[src/rtl/can_timing_controller.sv]
`default_nettype none
// +----------------------------------------------------------------------------+
// | Module   : can_timing_controller                                           |
// | Desc     : Time-quantum prescaler, idle/run/drain sequencer and            |
// |            bit-boundary configuration commit for the CAN bit timing unit.  |
// | Options  : define CAN_TIMING_WATCHDOG_EN to add the tq watchdog and the    |
// |            sticky fault output (otherwise fault is tied low).              |
// | Revision : 1.0 - initial release                                           |
// +----------------------------------------------------------------------------+
module can_timing_controller #(
  parameter int BRP_W    = 6,
  parameter int DEF_BRP  = 0,
  parameter int DEF_PROP = 3,
  parameter int DEF_PH1  = 2,
  parameter int DEF_PH2  = 2
) (
  input  logic             clock,
  input  logic             reset,
  // host configuration port
  input  logic             cfg_req,
  input  logic [BRP_W-1:0] cfg_brp,
  input  logic [3:0]       cfg_prop_seg,
  input  logic [3:0]       cfg_phase_seg1,
  input  logic [3:0]       cfg_phase_seg2,
  output logic             cfg_ack,
  output logic             cfg_err,
  output logic             cfg_pending,
  // run control
  input  logic             start,
  input  logic             stop,
  // bit timing unit handshake
  input  logic             bit_timing_end,
  output logic             tq_pulse,
  output logic             enable,
  output logic [3:0]       prop_seg,
  output logic [3:0]       phase_seg1,
  output logic [3:0]       phase_seg2,
  output logic [1:0]       state,
  output logic             fault
);

  localparam logic [BRP_W-1:0] C_DEF_BRP  = BRP_W'(DEF_BRP);
  localparam logic [3:0]       C_DEF_PROP = 4'(DEF_PROP);
  localparam logic [3:0]       C_DEF_PH1  = 4'(DEF_PH1);
  localparam logic [3:0]       C_DEF_PH2  = 4'(DEF_PH2);

  typedef enum logic [1:0] {
    ST_IDLE  = 2'd0,
    ST_RUN   = 2'd1,
    ST_DRAIN = 2'd2
  } state_e;

  // sequencer and prescaler
  state_e           state_q, state_d;
  logic             enable_q, enable_d;
  logic             tq_pulse_q, tq_pulse_d;
  logic [BRP_W-1:0] cnt_q, cnt_d;

  // host handshake strobes
  logic             cfg_ack_q, cfg_ack_d;
  logic             cfg_err_q, cfg_err_d;
  logic             cfg_pending_q, cfg_pending_d;

  // accepted-but-uncommitted configuration
  logic [BRP_W-1:0] pend_brp_q, pend_brp_d;
  logic [3:0]       pend_prop_q, pend_prop_d;
  logic [3:0]       pend_ph1_q, pend_ph1_d;
  logic [3:0]       pend_ph2_q, pend_ph2_d;

  // configuration currently seen by the timing unit
  logic [BRP_W-1:0] brp_q, brp_d;
  logic [3:0]       prop_q, prop_d;
  logic [3:0]       ph1_q, ph1_d;
  logic [3:0]       ph2_q, ph2_d;

  logic [5:0]       cfg_total;
  logic             cfg_valid;
  logic             commit;
  logic             fault_int;

`ifdef CAN_TIMING_WATCHDOG_EN
  logic [4:0]       wd_q, wd_d;
  logic             fault_q, fault_d;
  assign fault_int = fault_q;
`else
  assign fault_int = 1'b0;
`endif

  assign fault       = fault_int;
  assign enable      = enable_q;
  assign tq_pulse    = tq_pulse_q;
  assign state       = state_q;
  assign cfg_ack     = cfg_ack_q;
  assign cfg_err     = cfg_err_q;
  assign cfg_pending = cfg_pending_q;
  assign prop_seg    = prop_q;
  assign phase_seg1  = ph1_q;
  assign phase_seg2  = ph2_q;

  // Segment range and total bit length check on the raw request inputs
  always_comb begin
    cfg_total = 6'd1 + {2'b00, cfg_prop_seg} + {2'b00, cfg_phase_seg1}
              + {2'b00, cfg_phase_seg2};
    cfg_valid = (cfg_prop_seg   >= 4'd1) && (cfg_prop_seg   <= 4'd8) &&
                (cfg_phase_seg1 >= 4'd1) && (cfg_phase_seg1 <= 4'd8) &&
                (cfg_phase_seg2 >= 4'd2) && (cfg_phase_seg2 <= 4'd8) &&
                (cfg_total >= 6'd8) && (cfg_total <= 6'd25);
  end

  // Next-state for config capture/commit, sequencer and prescaler
  always_comb begin
    state_d       = state_q;
    cnt_d         = cnt_q;
    tq_pulse_d    = 1'b0;
    cfg_ack_d     = 1'b0;
    cfg_err_d     = 1'b0;
    cfg_pending_d = cfg_pending_q;
    pend_brp_d    = pend_brp_q;
    pend_prop_d   = pend_prop_q;
    pend_ph1_d    = pend_ph1_q;
    pend_ph2_d    = pend_ph2_q;
    brp_d         = brp_q;
    prop_d        = prop_q;
    ph1_d         = ph1_q;
    ph2_d         = ph2_q;

    // While running, a change may only land at the end of a bit.
    commit = cfg_pending_q && ((state_q == ST_IDLE) || bit_timing_end);

    // Capture and commit are exclusive: capture needs an empty slot,
    // commit needs a full one.
    if (cfg_req) begin
      if (!cfg_valid || cfg_pending_q) begin
        cfg_err_d = 1'b1;
      end else begin
        cfg_pending_d = 1'b1;
        pend_brp_d    = cfg_brp;
        pend_prop_d   = cfg_prop_seg;
        pend_ph1_d    = cfg_phase_seg1;
        pend_ph2_d    = cfg_phase_seg2;
      end
    end

    if (commit) begin
      cfg_pending_d = 1'b0;
      cfg_ack_d     = 1'b1;
      brp_d         = pend_brp_q;
      prop_d        = pend_prop_q;
      ph1_d         = pend_ph1_q;
      ph2_d         = pend_ph2_q;
    end

    case (state_q)
      ST_IDLE: begin
        cnt_d = '0;
        if (start && !stop && !fault_int) begin
          state_d = ST_RUN;
        end
      end
      ST_RUN, ST_DRAIN: begin
        if (cnt_q == brp_q) begin
          cnt_d      = '0;
          tq_pulse_d = 1'b1;
        end else begin
          cnt_d = cnt_q + BRP_W'(1);
        end
        if (fault_int) begin
          state_d = ST_IDLE;
        end else if ((state_q == ST_RUN) && stop) begin
          state_d = ST_DRAIN;
        end else if ((state_q == ST_DRAIN) && bit_timing_end) begin
          state_d = ST_IDLE;
        end
      end
      default: state_d = ST_IDLE;
    endcase

    // Leaving the run states drops any pulse due on the first idle cycle;
    // a commit restarts the quantum so the new prescaler starts aligned.
    if ((state_d == ST_IDLE) || commit) begin
      cnt_d      = '0;
      tq_pulse_d = 1'b0;
    end

    enable_d = (state_d != ST_IDLE);
  end

`ifdef CAN_TIMING_WATCHDOG_EN
  // Count quanta since the last bit end; 26 without one means the unit is stuck
  always_comb begin
    wd_d    = wd_q;
    fault_d = fault_q;
    if ((state_q == ST_IDLE) || bit_timing_end) begin
      wd_d = '0;
    end else if (tq_pulse_q) begin
      wd_d = wd_q + 5'd1;
      if (wd_q == 5'd25) begin
        fault_d = 1'b1;
      end
    end
  end
`endif

  // Register all state; reset restores defaults and drops any pending config
  always_ff @(posedge clock) begin
    if (reset) begin
      state_q       <= ST_IDLE;
      enable_q      <= 1'b0;
      tq_pulse_q    <= 1'b0;
      cnt_q         <= '0;
      cfg_ack_q     <= 1'b0;
      cfg_err_q     <= 1'b0;
      cfg_pending_q <= 1'b0;
      pend_brp_q    <= C_DEF_BRP;
      pend_prop_q   <= C_DEF_PROP;
      pend_ph1_q    <= C_DEF_PH1;
      pend_ph2_q    <= C_DEF_PH2;
      brp_q         <= C_DEF_BRP;
      prop_q        <= C_DEF_PROP;
      ph1_q         <= C_DEF_PH1;
      ph2_q         <= C_DEF_PH2;
`ifdef CAN_TIMING_WATCHDOG_EN
      wd_q          <= '0;
      fault_q       <= 1'b0;
`endif
    end else begin
      state_q       <= state_d;
      enable_q      <= enable_d;
      tq_pulse_q    <= tq_pulse_d;
      cnt_q         <= cnt_d;
      cfg_ack_q     <= cfg_ack_d;
      cfg_err_q     <= cfg_err_d;
      cfg_pending_q <= cfg_pending_d;
      pend_brp_q    <= pend_brp_d;
      pend_prop_q   <= pend_prop_d;
      pend_ph1_q    <= pend_ph1_d;
      pend_ph2_q    <= pend_ph2_d;
      brp_q         <= brp_d;
      prop_q        <= prop_d;
      ph1_q         <= ph1_d;
      ph2_q         <= ph2_d;
`ifdef CAN_TIMING_WATCHDOG_EN
      wd_q          <= wd_d;
      fault_q       <= fault_d;
`endif
    end
  end

endmodule
`default_nettype wire

[config.mk]
export PLATFORM = asap7
export DESIGN_NAME = can_timing_controller
export DESIGN_NICKNAME = d
export VERILOG_FILES = /design/src/rtl/can_timing_controller.sv
export SDC_FILE = /design/constraint.sdc
export NUM_CORES = 1
export LEC_CHECK = 0
export BUFFER_PORTS_ARGS = -buffer_cell BUFx2_ASAP7_75t_R
export CAP_MARGIN = 20
export CORE_AREA = 1 1 13.1 13.3
export CORNER = BC
export DETAILED_ROUTE_END_ITERATION = 10
export DIE_AREA = 0 0 14.1 14.3
export PLACE_DENSITY = 0.55
export SYNTH_ARGS = -nofsm -noshare
export SYNTH_HDL_FRONTEND = slang
export SYNTH_SLANG_ARGS = --single-unit
[constraint.sdc]
# times in ps, capacitances in fF
create_clock -name clock -period 452 [get_ports clock]
set_clock_uncertainty 20 [all_clocks]
set_input_delay 135.6 -clock clock [delete_from_list [all_inputs] [get_ports clock]]
set_output_delay 135.6 -clock clock [all_outputs]
set_load 5 [all_outputs]
* Word-level counts from Yosys, hierarchy flattened
Cells that the tools add are included.
W data, S select, Z words.
** Storage, ports and cells
- Output and inout bits :: 20
- ROM bits :: 0
- Memory bits (writable) :: 0
- Input port bits :: 24
- Memories :: 0
- Flip-flop bits (word level) :: 49
- Logic and storage cells :: 68
- Latch bits :: 0
** Operators by class
- $mul :: 0
- Bitwise operators :: 3
- Reduce and logical (&&, ||, !) cells :: 26
- $add $sub $neg :: 4
- Shifts and indexed selects :: 0
- Div/mod/pow operators :: 0
- Eq/ne operators :: 3
- Muxes and demuxes :: 9
- $lt $le $gt $ge :: 8
** Operators by type and width (number)
- $le A4 B4 Y1 const B :: 3
- $pmux W6 S2 :: 1
- $logic_and A1 B1 Y1 :: 11
- $ge A4 B1 Y1 const B :: 2
- $reduce_or A2 Y1 :: 4
- $add A5 B4 Y6 :: 1
- $add A6 B1 Y6 const B :: 1
- $add A6 B4 Y6 :: 1
- $eq A6 B6 Y1 :: 1
- $ge A6 B4 Y1 const B :: 1
- $le A6 B5 Y1 const B :: 1
- $mux W2 :: 3
- $mux W6 :: 1
- $add A1 B4 Y5 const A :: 1
- $ge A4 B2 Y1 const B :: 1
- $logic_not A2 Y1 :: 2
- $pmux W2 S2 :: 1
- $reduce_bool A2 Y1 :: 2
- $logic_or A1 B1 Y1 :: 3
- $mux W1 :: 3
- $not A1 Y1 :: 3
- $reduce_or A3 Y1 :: 1
- $eq A2 B1 Y1 const B :: 1
- $eq A2 B2 Y1 const B :: 1
- other kinds (2) :: 3

* Depth between registers and ports, before layout
Gate-level depths: netlist of the first run.
- Depth in word-level cells :: 12
- Mapped depth :: 8
- Mapped depth without buffers :: 6

* Worst setup path before layout of the first run
Ideal clock, no wire load.
- Path type :: input-to-reg
- Start point :: input port cfg_prop_seg[2]
- End point :: register pend_brp_q[0]
- Setup slack :: 140.6 ps
- Required time :: 419.3 ps
- Data arrival time :: 278.7 ps
- Library setup time :: 12.7 ps
- Stages on the path :: 7
- Cells stage by stage :: FAx1 -> AO22x1 -> OAI21x1 -> BUFx3 -> BUFx3 -> AND4x1 -> AOI211x1
** Between the ends
- Cells in the longest elaborated chain, start to end :: 12
- Elaborated cells between the ends (all ways) :: 18
- Classes of those cells :: add/sub: 3; order compare: 4; bitwise: 1; reduce/logical: 10
** RTL lines
- from (decl) :: line 22 : input logic [3:0] cfg_prop_seg,
- branches (longest 7 deep; another with $add A5 B4 Y6)
- $logic_and A1 B1 Y1 (*) :: line 107 : (cfg_total >= 6'd8) && (cfg_total <= 6'd25);
- $logic_not A1 Y1 (*) :: line 133 : if (!cfg_valid || cfg_pending_q) begin
- $logic_or A1 B1 Y1 (*) :: line 133
- $not A1 Y1 (no line) (*)
- $reduce_and A2 Y1 (no line) (*)
- to (signal assigned) :: line 234 : pend_brp_q <= pend_brp_d;
- to (decl) :: line 65 : logic [BRP_W-1:0] pend_brp_q, pend_brp_d;
Mark *: on every way between the ends.
A chain may end at the register's enable or synchronous reset.

* Final worst setup path of the first run
- Start point :: input port cfg_phase_seg2[3]
- End point :: register pend_brp_q[0]
** Between the ends
- Cells in the longest elaborated chain, start to end :: 9
- Elaborated cells between the ends (all ways) :: 13
- Classes of those cells :: add/sub: 1; order compare: 4; bitwise: 1; reduce/logical: 7
** RTL lines
- from (decl) :: line 24 : input logic [3:0] cfg_phase_seg2,
- branches (longest 4 deep; another with $add A6 B4 Y6)
- $logic_and A1 B1 Y1 (*) :: line 107
- $logic_not A1 Y1 (*) :: line 133
- $logic_or A1 B1 Y1 (*) :: line 133
- $not A1 Y1 (no line) (*)
- $reduce_and A2 Y1 (no line) (*)
Marks and branches as above.

==> impl_metrics.env, run 1 <==
export IMPL_status="complete, no violations"
export IMPL_tightest_slew_ps=115
export IMPL_dieArea_um2=202
export IMPL_place_gp_congestion=0.528
export IMPL_finalWirelength_um=656
export IMPL_cts_root_buf="BUFx4"
export IMPL_r2r_slack_ps=226
export IMPL_crit_reg2reg_launch="state[1]"
export IMPL_r2r_cells=5
export IMPL_cts_made_buffers=5
export IMPL_regArea_um2=14.3
export IMPL_postPlaceCellArea_um2=40.0
export IMPL_via_per_inst=5.89
export IMPL_drt_m2_wl_um=277
export IMPL_cts_tree="built"
export IMPL_port_buffers=42
export IMPL_die_x_um=14.1
export IMPL_crit_fanout=20
export IMPL_syn_inst=270
export IMPL_rows=45
export IMPL_synthToLayoutAreaGrowth_pct=13.8
export IMPL_antenna_cells=0
export IMPL_period_share=0.671
export IMPL_synth_area_um2=35.9
export IMPL_drcViolationCount=0
export IMPL_holdWs_ps=21.1
export IMPL_drt_iter0_drc=36
export IMPL_multiInputGateArea_um2=17.7
export IMPL_worstPathArrival_ps=322
export IMPL_period_needed_ps=303
export IMPL_vdd_drop_max_mv=1.62
export IMPL_fill_cells=696
export IMPL_core_area_um2=146
export IMPL_crit_path_top_delay_cell="NAND3x2"
export IMPL_critPathLaunch="cfg_phase_seg2[3]"
export IMPL_synth_compound_area_frac=0.206
export IMPL_r2r_end="tq_pulse"
export IMPL_synth_comb_area_leader="simple AND/OR/NAND/NOR gates"
export IMPL_finalSetupTns_ps=0
export IMPL_final_common_cell="DFFHQNx1"
export IMPL_p_leak_nw=23.9
export IMPL_relSlewSlack=0.640
export IMPL_via_count=2322
export IMPL_cp_start_kind="input pin"
export IMPL_grtUsageTotal=0.0407
export IMPL_grt_max_degree=28
export IMPL_crit_chain="BUFx2 -> FAx1 -> AND3x1 -> OA21x2 -> OAI21x1 -> BUFx3 -> NAND3x2 -> AOI211x1"
export IMPL_setup_viol=0
export IMPL_critPathRequiredTime_ps=471
export IMPL_hpwlAfterDp_um=494
export IMPL_htreeDepth=2
export IMPL_dp_cells=386
export IMPL_synth_seq_area_share=0.398
export IMPL_drv_slew=0
export IMPL_worstSetupPathType="in -> reg"
export IMPL_syn_num_nets=297
export IMPL_postSynthAreaPerCell_um2=0.133
export IMPL_fmax_mhz=3300
export IMPL_cts_sinks=49
export IMPL_drt_first_pass_iters=3
export IMPL_ys_ff_latch=49
export IMPL_pin_count=44
export IMPL_synthDistinctLibCells=35
export IMPL_clk_latency_ps=44
export IMPL_fin_cells=394
export IMPL_cap_violations=0
export IMPL_hp_class="reg -> reg"
export IMPL_cts_resized_gates=0
export IMPL_rsz0062_at_grt="false"
export IMPL_drive_above_1_share=0.322
export IMPL_critPathCaptureType="register"
export IMPL_cellPowerDensity_mw_per_mm2=7840
export IMPL_synthAdderAreaFrac=0.0171
export IMPL_grt_pass1_vias=2292
export IMPL_wl_per_cell_um=1.66
export IMPL_design_area_um2=40.9
export IMPL_grt_pass1_wl_um=1070
export IMPL_route_m3_wl_um=314
export IMPL_finalHoldViolCount=0
export IMPL_synth_xor_area_share=0.0365
export IMPL_m4_length_um=47
export IMPL_clk_pin_slew_ps=22
export IMPL_post_cts_setup_buffer_count=0
export IMPL_yosys_area_share_simple=0.233
export IMPL_cp_endpoint="pend_brp_q[0]"
export IMPL_postCtsHoldBufs=0
export IMPL_final_nets=330
export IMPL_yosysWarningCount=1
export IMPL_max_stage_delay_ps=45
export IMPL_die_y_um=14.3
export IMPL_grt_overflow=0
export IMPL_mostFrequentLayoutCells="DFFHQNx1, INVx1, BUFx2"
export IMPL_cts_path_max_buffers=2
export IMPL_final_antenna_net_count=0
export IMPL_initial_core_util=0.245
## stage by stage
step / util / power, mW / setup WS [ps]
2_1_floorplan: - / 0.223 / 141
3_3_place_gp: 0.274 / 0.232 / 100
3_5_place_dp: 0.274 / 0.233 / 98.5
4_1_cts: 0.279 / 0.323 / 151
5_1_grt: 0.279 / 0.330 / 141
6_report: 0.279 / 0.321 / 149
## metal layers
layer	global-route usage	share of wire	vias to the layer above
M1	-	-	965
M2	0.0933	0.42	1237
M3	0.0777	0.48	94
M4	0.0170	0.072	26
M5	0.0105	0.026	0
M6	0	0	0
M7	0	0	-
## kinds of logic after synthesis
| kind of cell | Yosys count |
|---|---|
| AND/OR/NAND/NOR | 86 |
| buffers and inverters | 66 |
| AO/OA/AOI/OAI | 57 |
| flip-flops | 49 |
| XOR/XNOR | 8 |
| adder cells (fa/ha/maj) | 3 |
| other | 1 |
## cell usage after synthesis (all sizes together)
cell type  number  share of area
AND2            7          0.019
AND3            7          0.017
AND4           18          0.051
AND5            6          0.019
AO21            6          0.015
AO22            2         0.0073
AO221           2         0.0081
AOI21           5          0.016
AOI211         15          0.073
BUF            17          0.046
DFFHQN         49           0.40
FA              3          0.017
INV            49          0.061
NAND2          27          0.066
NAND3           1         0.0081
NOR2           10          0.026
NOR3            1         0.0045
OA21            9          0.026
OA211          16          0.052
OA31            1         0.0061
OAI21           1         0.0032
OR2             3         0.0073
OR3             5          0.012
OR5             1         0.0032
TIELO           1         0.0012
XNOR2           4          0.019
XOR2            4          0.018
## worst max-delay path, delay by kind of cell
family | cells | cell delay (ps)
AO/OA/AOI/OAI | 3 | 51
adder cells (fa/ha/maj) | 1 | 27
AND/OR/NAND/NOR | 2 | 65
buffers and inverters | 2 | 38
## area by class of cell
| class | count | area share |
|---|---|---|
| inverters | 49 | 0.0539 |
| clock buffers | 6 | 0.0153 |
| multi-input cells | 154 | 0.433 |
| clock inverters | 2 | 0.00535 |
| well taps | 90 | 0.0642 |
| tie cells | 1 | 0.00107 |
| repair buffers | 43 | 0.0771 |
| flip-flops and latches | 49 | 0.350 |
## where the power goes
group	switching, mW	total [mW]	internal, mW
registers	0.00394	0.175	0.171
clock network	0.0587	0.0949	0.0361
logic	0.0303	0.0511	0.0208
## flip-flops by register name, summed over array words and instances (netlist names), 2 cells and up
name,flops
phase_seg1,4
pend_ph1_q,4
cnt_q,6
pend_prop_q,4
pend_ph2_q,4
pend_brp_q,6
phase_seg2,4
prop_seg,4
brp_q,6
state,2
## worst min path at each step
stage,start,end,slack (ps),cells past startpoint
finish,pend_brp_q[3],pend_brp_q[3],21,1
global placement,pend_brp_q[2],pend_brp_q[2],20,1
CTS,pend_brp_q[2],pend_brp_q[2],21,1
detailed placement,pend_brp_q[2],pend_brp_q[2],20,1
floorplan,pend_brp_q[0],pend_brp_q[0],19,1
global route,pend_brp_q[2],pend_brp_q[2],23,1
(Power assumes the default switching activity.)
==> run 2, diff against run 1 <==
Clock period 452 ps to 280 ps, I/O delays scaled along.
==> impl_metrics.env, run 2 (synthesis results as in run 1) <==
export IMPL_drv_slew=0
export IMPL_grt_pass1_vias=2269
export IMPL_wl_per_cell_um=1.68
export IMPL_drcViolationCount=0
export IMPL_final_antenna_net_count=0
export IMPL_fmax_mhz=4130
export IMPL_mostFrequentLayoutCells="DFFHQNx1, INVx1, BUFx2"
export IMPL_relSlewSlack=0.686
export IMPL_fin_cells=399
export IMPL_critPathCaptureType="output port"
export IMPL_vdd_drop_max_mv=2.89
export IMPL_crit_path_top_delay_cell="DFFHQNx1"
export IMPL_cts_resized_gates=0
export IMPL_cts_path_max_buffers=2
export IMPL_drt_iter0_drc=71
export IMPL_die_y_um=14.3
export IMPL_finalWirelength_um=671
export IMPL_postPlaceCellArea_um2=40.6
export IMPL_crit_chain="INVx3 -> BUFx2"
export IMPL_hpwlAfterDp_um=514
export IMPL_final_nets=335
export IMPL_hp_class="reg -> reg"
export IMPL_core_area_um2=146
export IMPL_period_needed_ps=242
export IMPL_cap_violations=0
export IMPL_design_area_um2=41.6
export IMPL_largest_registers="brp_q (6), cnt_q (6), pend_brp_q (6)"
export IMPL_die_x_um=14.1
export IMPL_via_per_inst=5.94
export IMPL_worstSetupPathType="reg -> out"
export IMPL_cts_root_buf="BUFx4"
export IMPL_clk_latency_ps=45
export IMPL_cellPowerDensity_mw_per_mm2=12500
export IMPL_holdWs_ps=20.9
export IMPL_status="complete, no violations"
export IMPL_via_count=2372
export IMPL_critPathRequiredTime_ps=176
export IMPL_setup_ws_ps=37.8
export IMPL_power_total_mw=0.519
export IMPL_grt_pass1_wl_um=1110
export IMPL_tightest_slew_ps=101
export IMPL_drive_above_1_share=0.333
export IMPL_final_common_cell="DFFHQNx1"
export IMPL_dieArea_um2=202
export IMPL_post_cts_setup_buffer_count=0
export IMPL_postCtsHoldBufs=0
export IMPL_antenna_cells=0
export IMPL_multiInputGateArea_um2=17.7
export IMPL_clk_pin_slew_ps=23
export IMPL_cts_tree="built"
export IMPL_grtUsageTotal=0.0431
export IMPL_cts_made_buffers=5
export IMPL_cp_start_kind="register"
export IMPL_utilization=0.284
export IMPL_dp_cells=391
export IMPL_port_buffers=42
export IMPL_pin_count=44
export IMPL_p_leak_nw=24.7
export IMPL_finalSetupTns_ps=0
export IMPL_initial_core_util=0.245
export IMPL_worstPathArrival_ps=138
export IMPL_dp_slack_ps=0.231
export IMPL_rows=45
export IMPL_fill_cells=681
export IMPL_setup_viol=0
export IMPL_rsz0062_at_grt="false"
export IMPL_max_stage_delay_ps=60
export IMPL_period_share=0.865
export IMPL_synthToLayoutAreaGrowth_pct=15.8
export IMPL_drt_first_pass_iters=2
export IMPL_grt_overflow=0
export IMPL_finalHoldViolCount=0
export IMPL_regArea_um2=14.3
export IMPL_cts_sinks=49
export IMPL_grt_max_degree=23
export IMPL_htreeDepth=2
export IMPL_crit_fanout=7
export IMPL_place_gp_congestion=0.528
[run 2: changes by cell type in the layout (fill, tap and decap cells not counted), sizes merged]
cell / before / now
BUF: 49 / 53
CKINVDC: 0 / 1
[run 2: layout make-up]
cell class | count | area share
multi-input cells | 154 | 0.426
flip-flops and latches | 49 | 0.343
repair buffers | 48 | 0.0890
well taps | 90 | 0.0631
inverters | 49 | 0.0529
clock buffers | 5 | 0.0123
clock inverters | 3 | 0.0123
tie cells | 1 | 0.00105
[run 2: per-layer routing]
metal / vias up / wire [µm] / part of all wire / global-route usage
M3: 104 / 306 / 0.46 / 0.0768
M7: - / 0 / 0 / 0
M5: 0 / 13 / 0.019 / 0.00849
M1: 972 / - / - / -
M2: 1274 / 295 / 0.44 / 0.104
M6: 0 / 0 / 0 / 0
M4: 22 / 55 / 0.082 / 0.0224
[run 2: power by group]
part,switching (mW),leakage (nW),internal [mW]
Combinational,0.0494,16.3,0.0350
Clock,0.100,0.621,0.0524
Sequential,0.00637,7.73,0.275
[run 2: critical path, delay by kind of cell, from the launching register on]
family / cells / cell delay (ps)
flip-flops: 1 / 60
buffers and inverters: 2 / 33
[run 2: worst paths after layout]
check	startpoint	to	slack, ps	cells after the start
worst max-delay path	state[1]	state[1]	38	2
worst min-delay path	pend_brp_q[2]	pend_brp_q[2]	21	1
worst max register to register	cnt_q[0]	cnt_q[5]	72	5
worst min register to register	pend_brp_q[2]	pend_brp_q[2]	21	1
==> run 3, diff against run 2 <==
Settings changed: BUFFER_PORTS_ARGS -buffer_cell BUFx2_ASAP7_75t_R to unset, DONT_BUFFER_PORTS set to 1, PLACE_DENSITY 0.55 to 0.52.
==> impl_metrics.env, run 3 (synthesis results as in run 1) <==
export IMPL_status="complete, no violations"
export IMPL_clk_pin_slew_ps=23
export IMPL_final_antenna_net_count=0
export IMPL_drt_iter0_drc=86
export IMPL_period_share=0.846
export IMPL_cts_path_max_buffers=2
export IMPL_cts_resized_gates=0
export IMPL_via_count=2152
export IMPL_worstPathArrival_ps=133
export IMPL_critPathBufInv=1
export IMPL_crit_chain="INVx1"
export IMPL_mostFrequentLayoutCells="DFFHQNx1, INVx1, NAND2x1"
export IMPL_wl_per_cell_um=1.79
export IMPL_relSlewSlack=0.681
export IMPL_setup_viol=0
export IMPL_pin_count=44
export IMPL_place_gp_congestion=0.547
export IMPL_r2r_end="prop_seg[2]"
export IMPL_min_path_cells=1
export IMPL_critPathRequiredTime_ps=176
export IMPL_drcViolationCount=0
export IMPL_grt_pass1_wl_um=1010
export IMPL_port_buffers=0
export IMPL_p_leak_nw=22.1
export IMPL_largest_registers="brp_q (6), cnt_q (6), pend_brp_q (6)"
export IMPL_htreeDepth=2
export IMPL_cts_tree="built"
export IMPL_dieArea_um2=202
export IMPL_initial_core_util=0.245
export IMPL_clk_latency_ps=45
export IMPL_max_stage_delay_ps=57
export IMPL_cellPowerDensity_mw_per_mm2=13000
export IMPL_min_to="enable"
export IMPL_tightest_slew_ps=102
export IMPL_hp_class="in -> reg"
export IMPL_grt_max_degree=27
export IMPL_r2r_slack_ps=62
export IMPL_rsz0062_at_grt="false"
export IMPL_synthToLayoutAreaGrowth_pct=6.78
export IMPL_final_nets=292
export IMPL_core_area_um2=146
export IMPL_finalSetupTns_ps=0
export IMPL_crit_path_top_delay_cell="DFFHQNx1"
export IMPL_drive_above_1_share=0.226
export IMPL_period_needed_ps=237
export IMPL_critPathTopFamily="flip-flops"
export IMPL_hpwlAfterDp_um=486
export IMPL_r2r_cells=6
export IMPL_worstHoldStart="reset"
export IMPL_finalWirelength_um=637
export IMPL_cap_violations=0
export IMPL_drv_slew=0
export IMPL_cts_root_buf="BUFx4"
export IMPL_grt_overflow=0
export IMPL_vdd_drop_max_mv=3.02
export IMPL_cts_sinks=49
export IMPL_drt_first_pass_iters=2
export IMPL_antenna_cells=0
export IMPL_grt_pass1_vias=2113
export IMPL_cts_made_buffers=5
export IMPL_fmax_mhz=4220
export IMPL_cp_start_kind="register"
export IMPL_via_per_inst=6.04
export IMPL_finalHoldViolCount=0
export IMPL_setup_ws_ps=43.1
export IMPL_grtUsageTotal=0.0399
export IMPL_crit_fanout=6
export IMPL_critPathCaptureType="output port"
export IMPL_crit_reg2reg_launch="state[1]"
export IMPL_worstSetupPathType="reg -> out"
export IMPL_dp_slack_ps=21.5
export IMPL_postCtsHoldBufs=0
export IMPL_die_x_um=14.1
export IMPL_die_y_um=14.3
export IMPL_post_cts_setup_buffer_count=0
export IMPL_final_common_cell="DFFHQNx1"
export IMPL_rows=45
==> run 3: worst max path at each step <==
stage                          from        endpoint  slack (ps)  cells past startpoint
finish                  cfg_pending     cfg_pending          43                      1
global route            cfg_pending     cfg_pending          38                      1
global placement    cfg_prop_seg[2]  pend_prop_q[1]          25                      6
CTS                     cfg_pending     cfg_pending          41                      1
floorplan           cfg_prop_seg[2]   pend_brp_q[0]          20                      7
detailed placement  cfg_prop_seg[2]  pend_prop_q[1]          21                      6
==> run 3: power breakdown <==
| part | leakage, nW | switching (mW) | internal, mW |
|---|---|---|---|
| sequential | 7.73 | 0.00630 | 0.275 |
| combinational | 13.7 | 0.0389 | 0.0259 |
| clock | 0.627 | 0.0996 | 0.0529 |
==> run 3: layer usage <==
layer / GRT usage / part of all wire / wire [µm] / vias up
M3: 0.0762 / 0.48 / 306 / 89
M1: - / - / - / 887
M7: 0 / 0 / 0 / -
M4: 0.0238 / 0.099 / 63 / 28
M5: 0.00970 / 0.022 / 14 / 0
M2: 0.0857 / 0.40 / 252 / 1148
M6: 0 / 0 / 0 / 0
==> run 3: area by class of cell <==
cell class                 instances  area [µm²]
clock buffer                       5       0.510
tie                                1      0.0437
sequential                        49        14.3
inverter                          49        2.20
timing repair buffer               5       0.437
tap                               90        2.62
fill                             661         108
multi-input combinational        154        17.7
clock inverter                     3       0.525
==> run 3: metrics by stage <==
| step | hold WS [ps] | instances | util | cell area [µm²] | power (mW) |
|---|---|---|---|---|---|
| after floorplan | 19.1 | 270 | - | 35.9 | 0.361 |
| after global placement | 20.3 | 348 | 0.255 | 37.3 | 0.358 |
| after detailed placement | 20.3 | 348 | 0.255 | 37.3 | 0.358 |
| after CTS | 15.6 | 356 | 0.262 | 38.3 | 0.504 |
| after global routing | 14.0 | 356 | 0.262 | 38.3 | 0.515 |
| final | 16.2 | 356 | 0.262 | 38.3 | 0.499 |
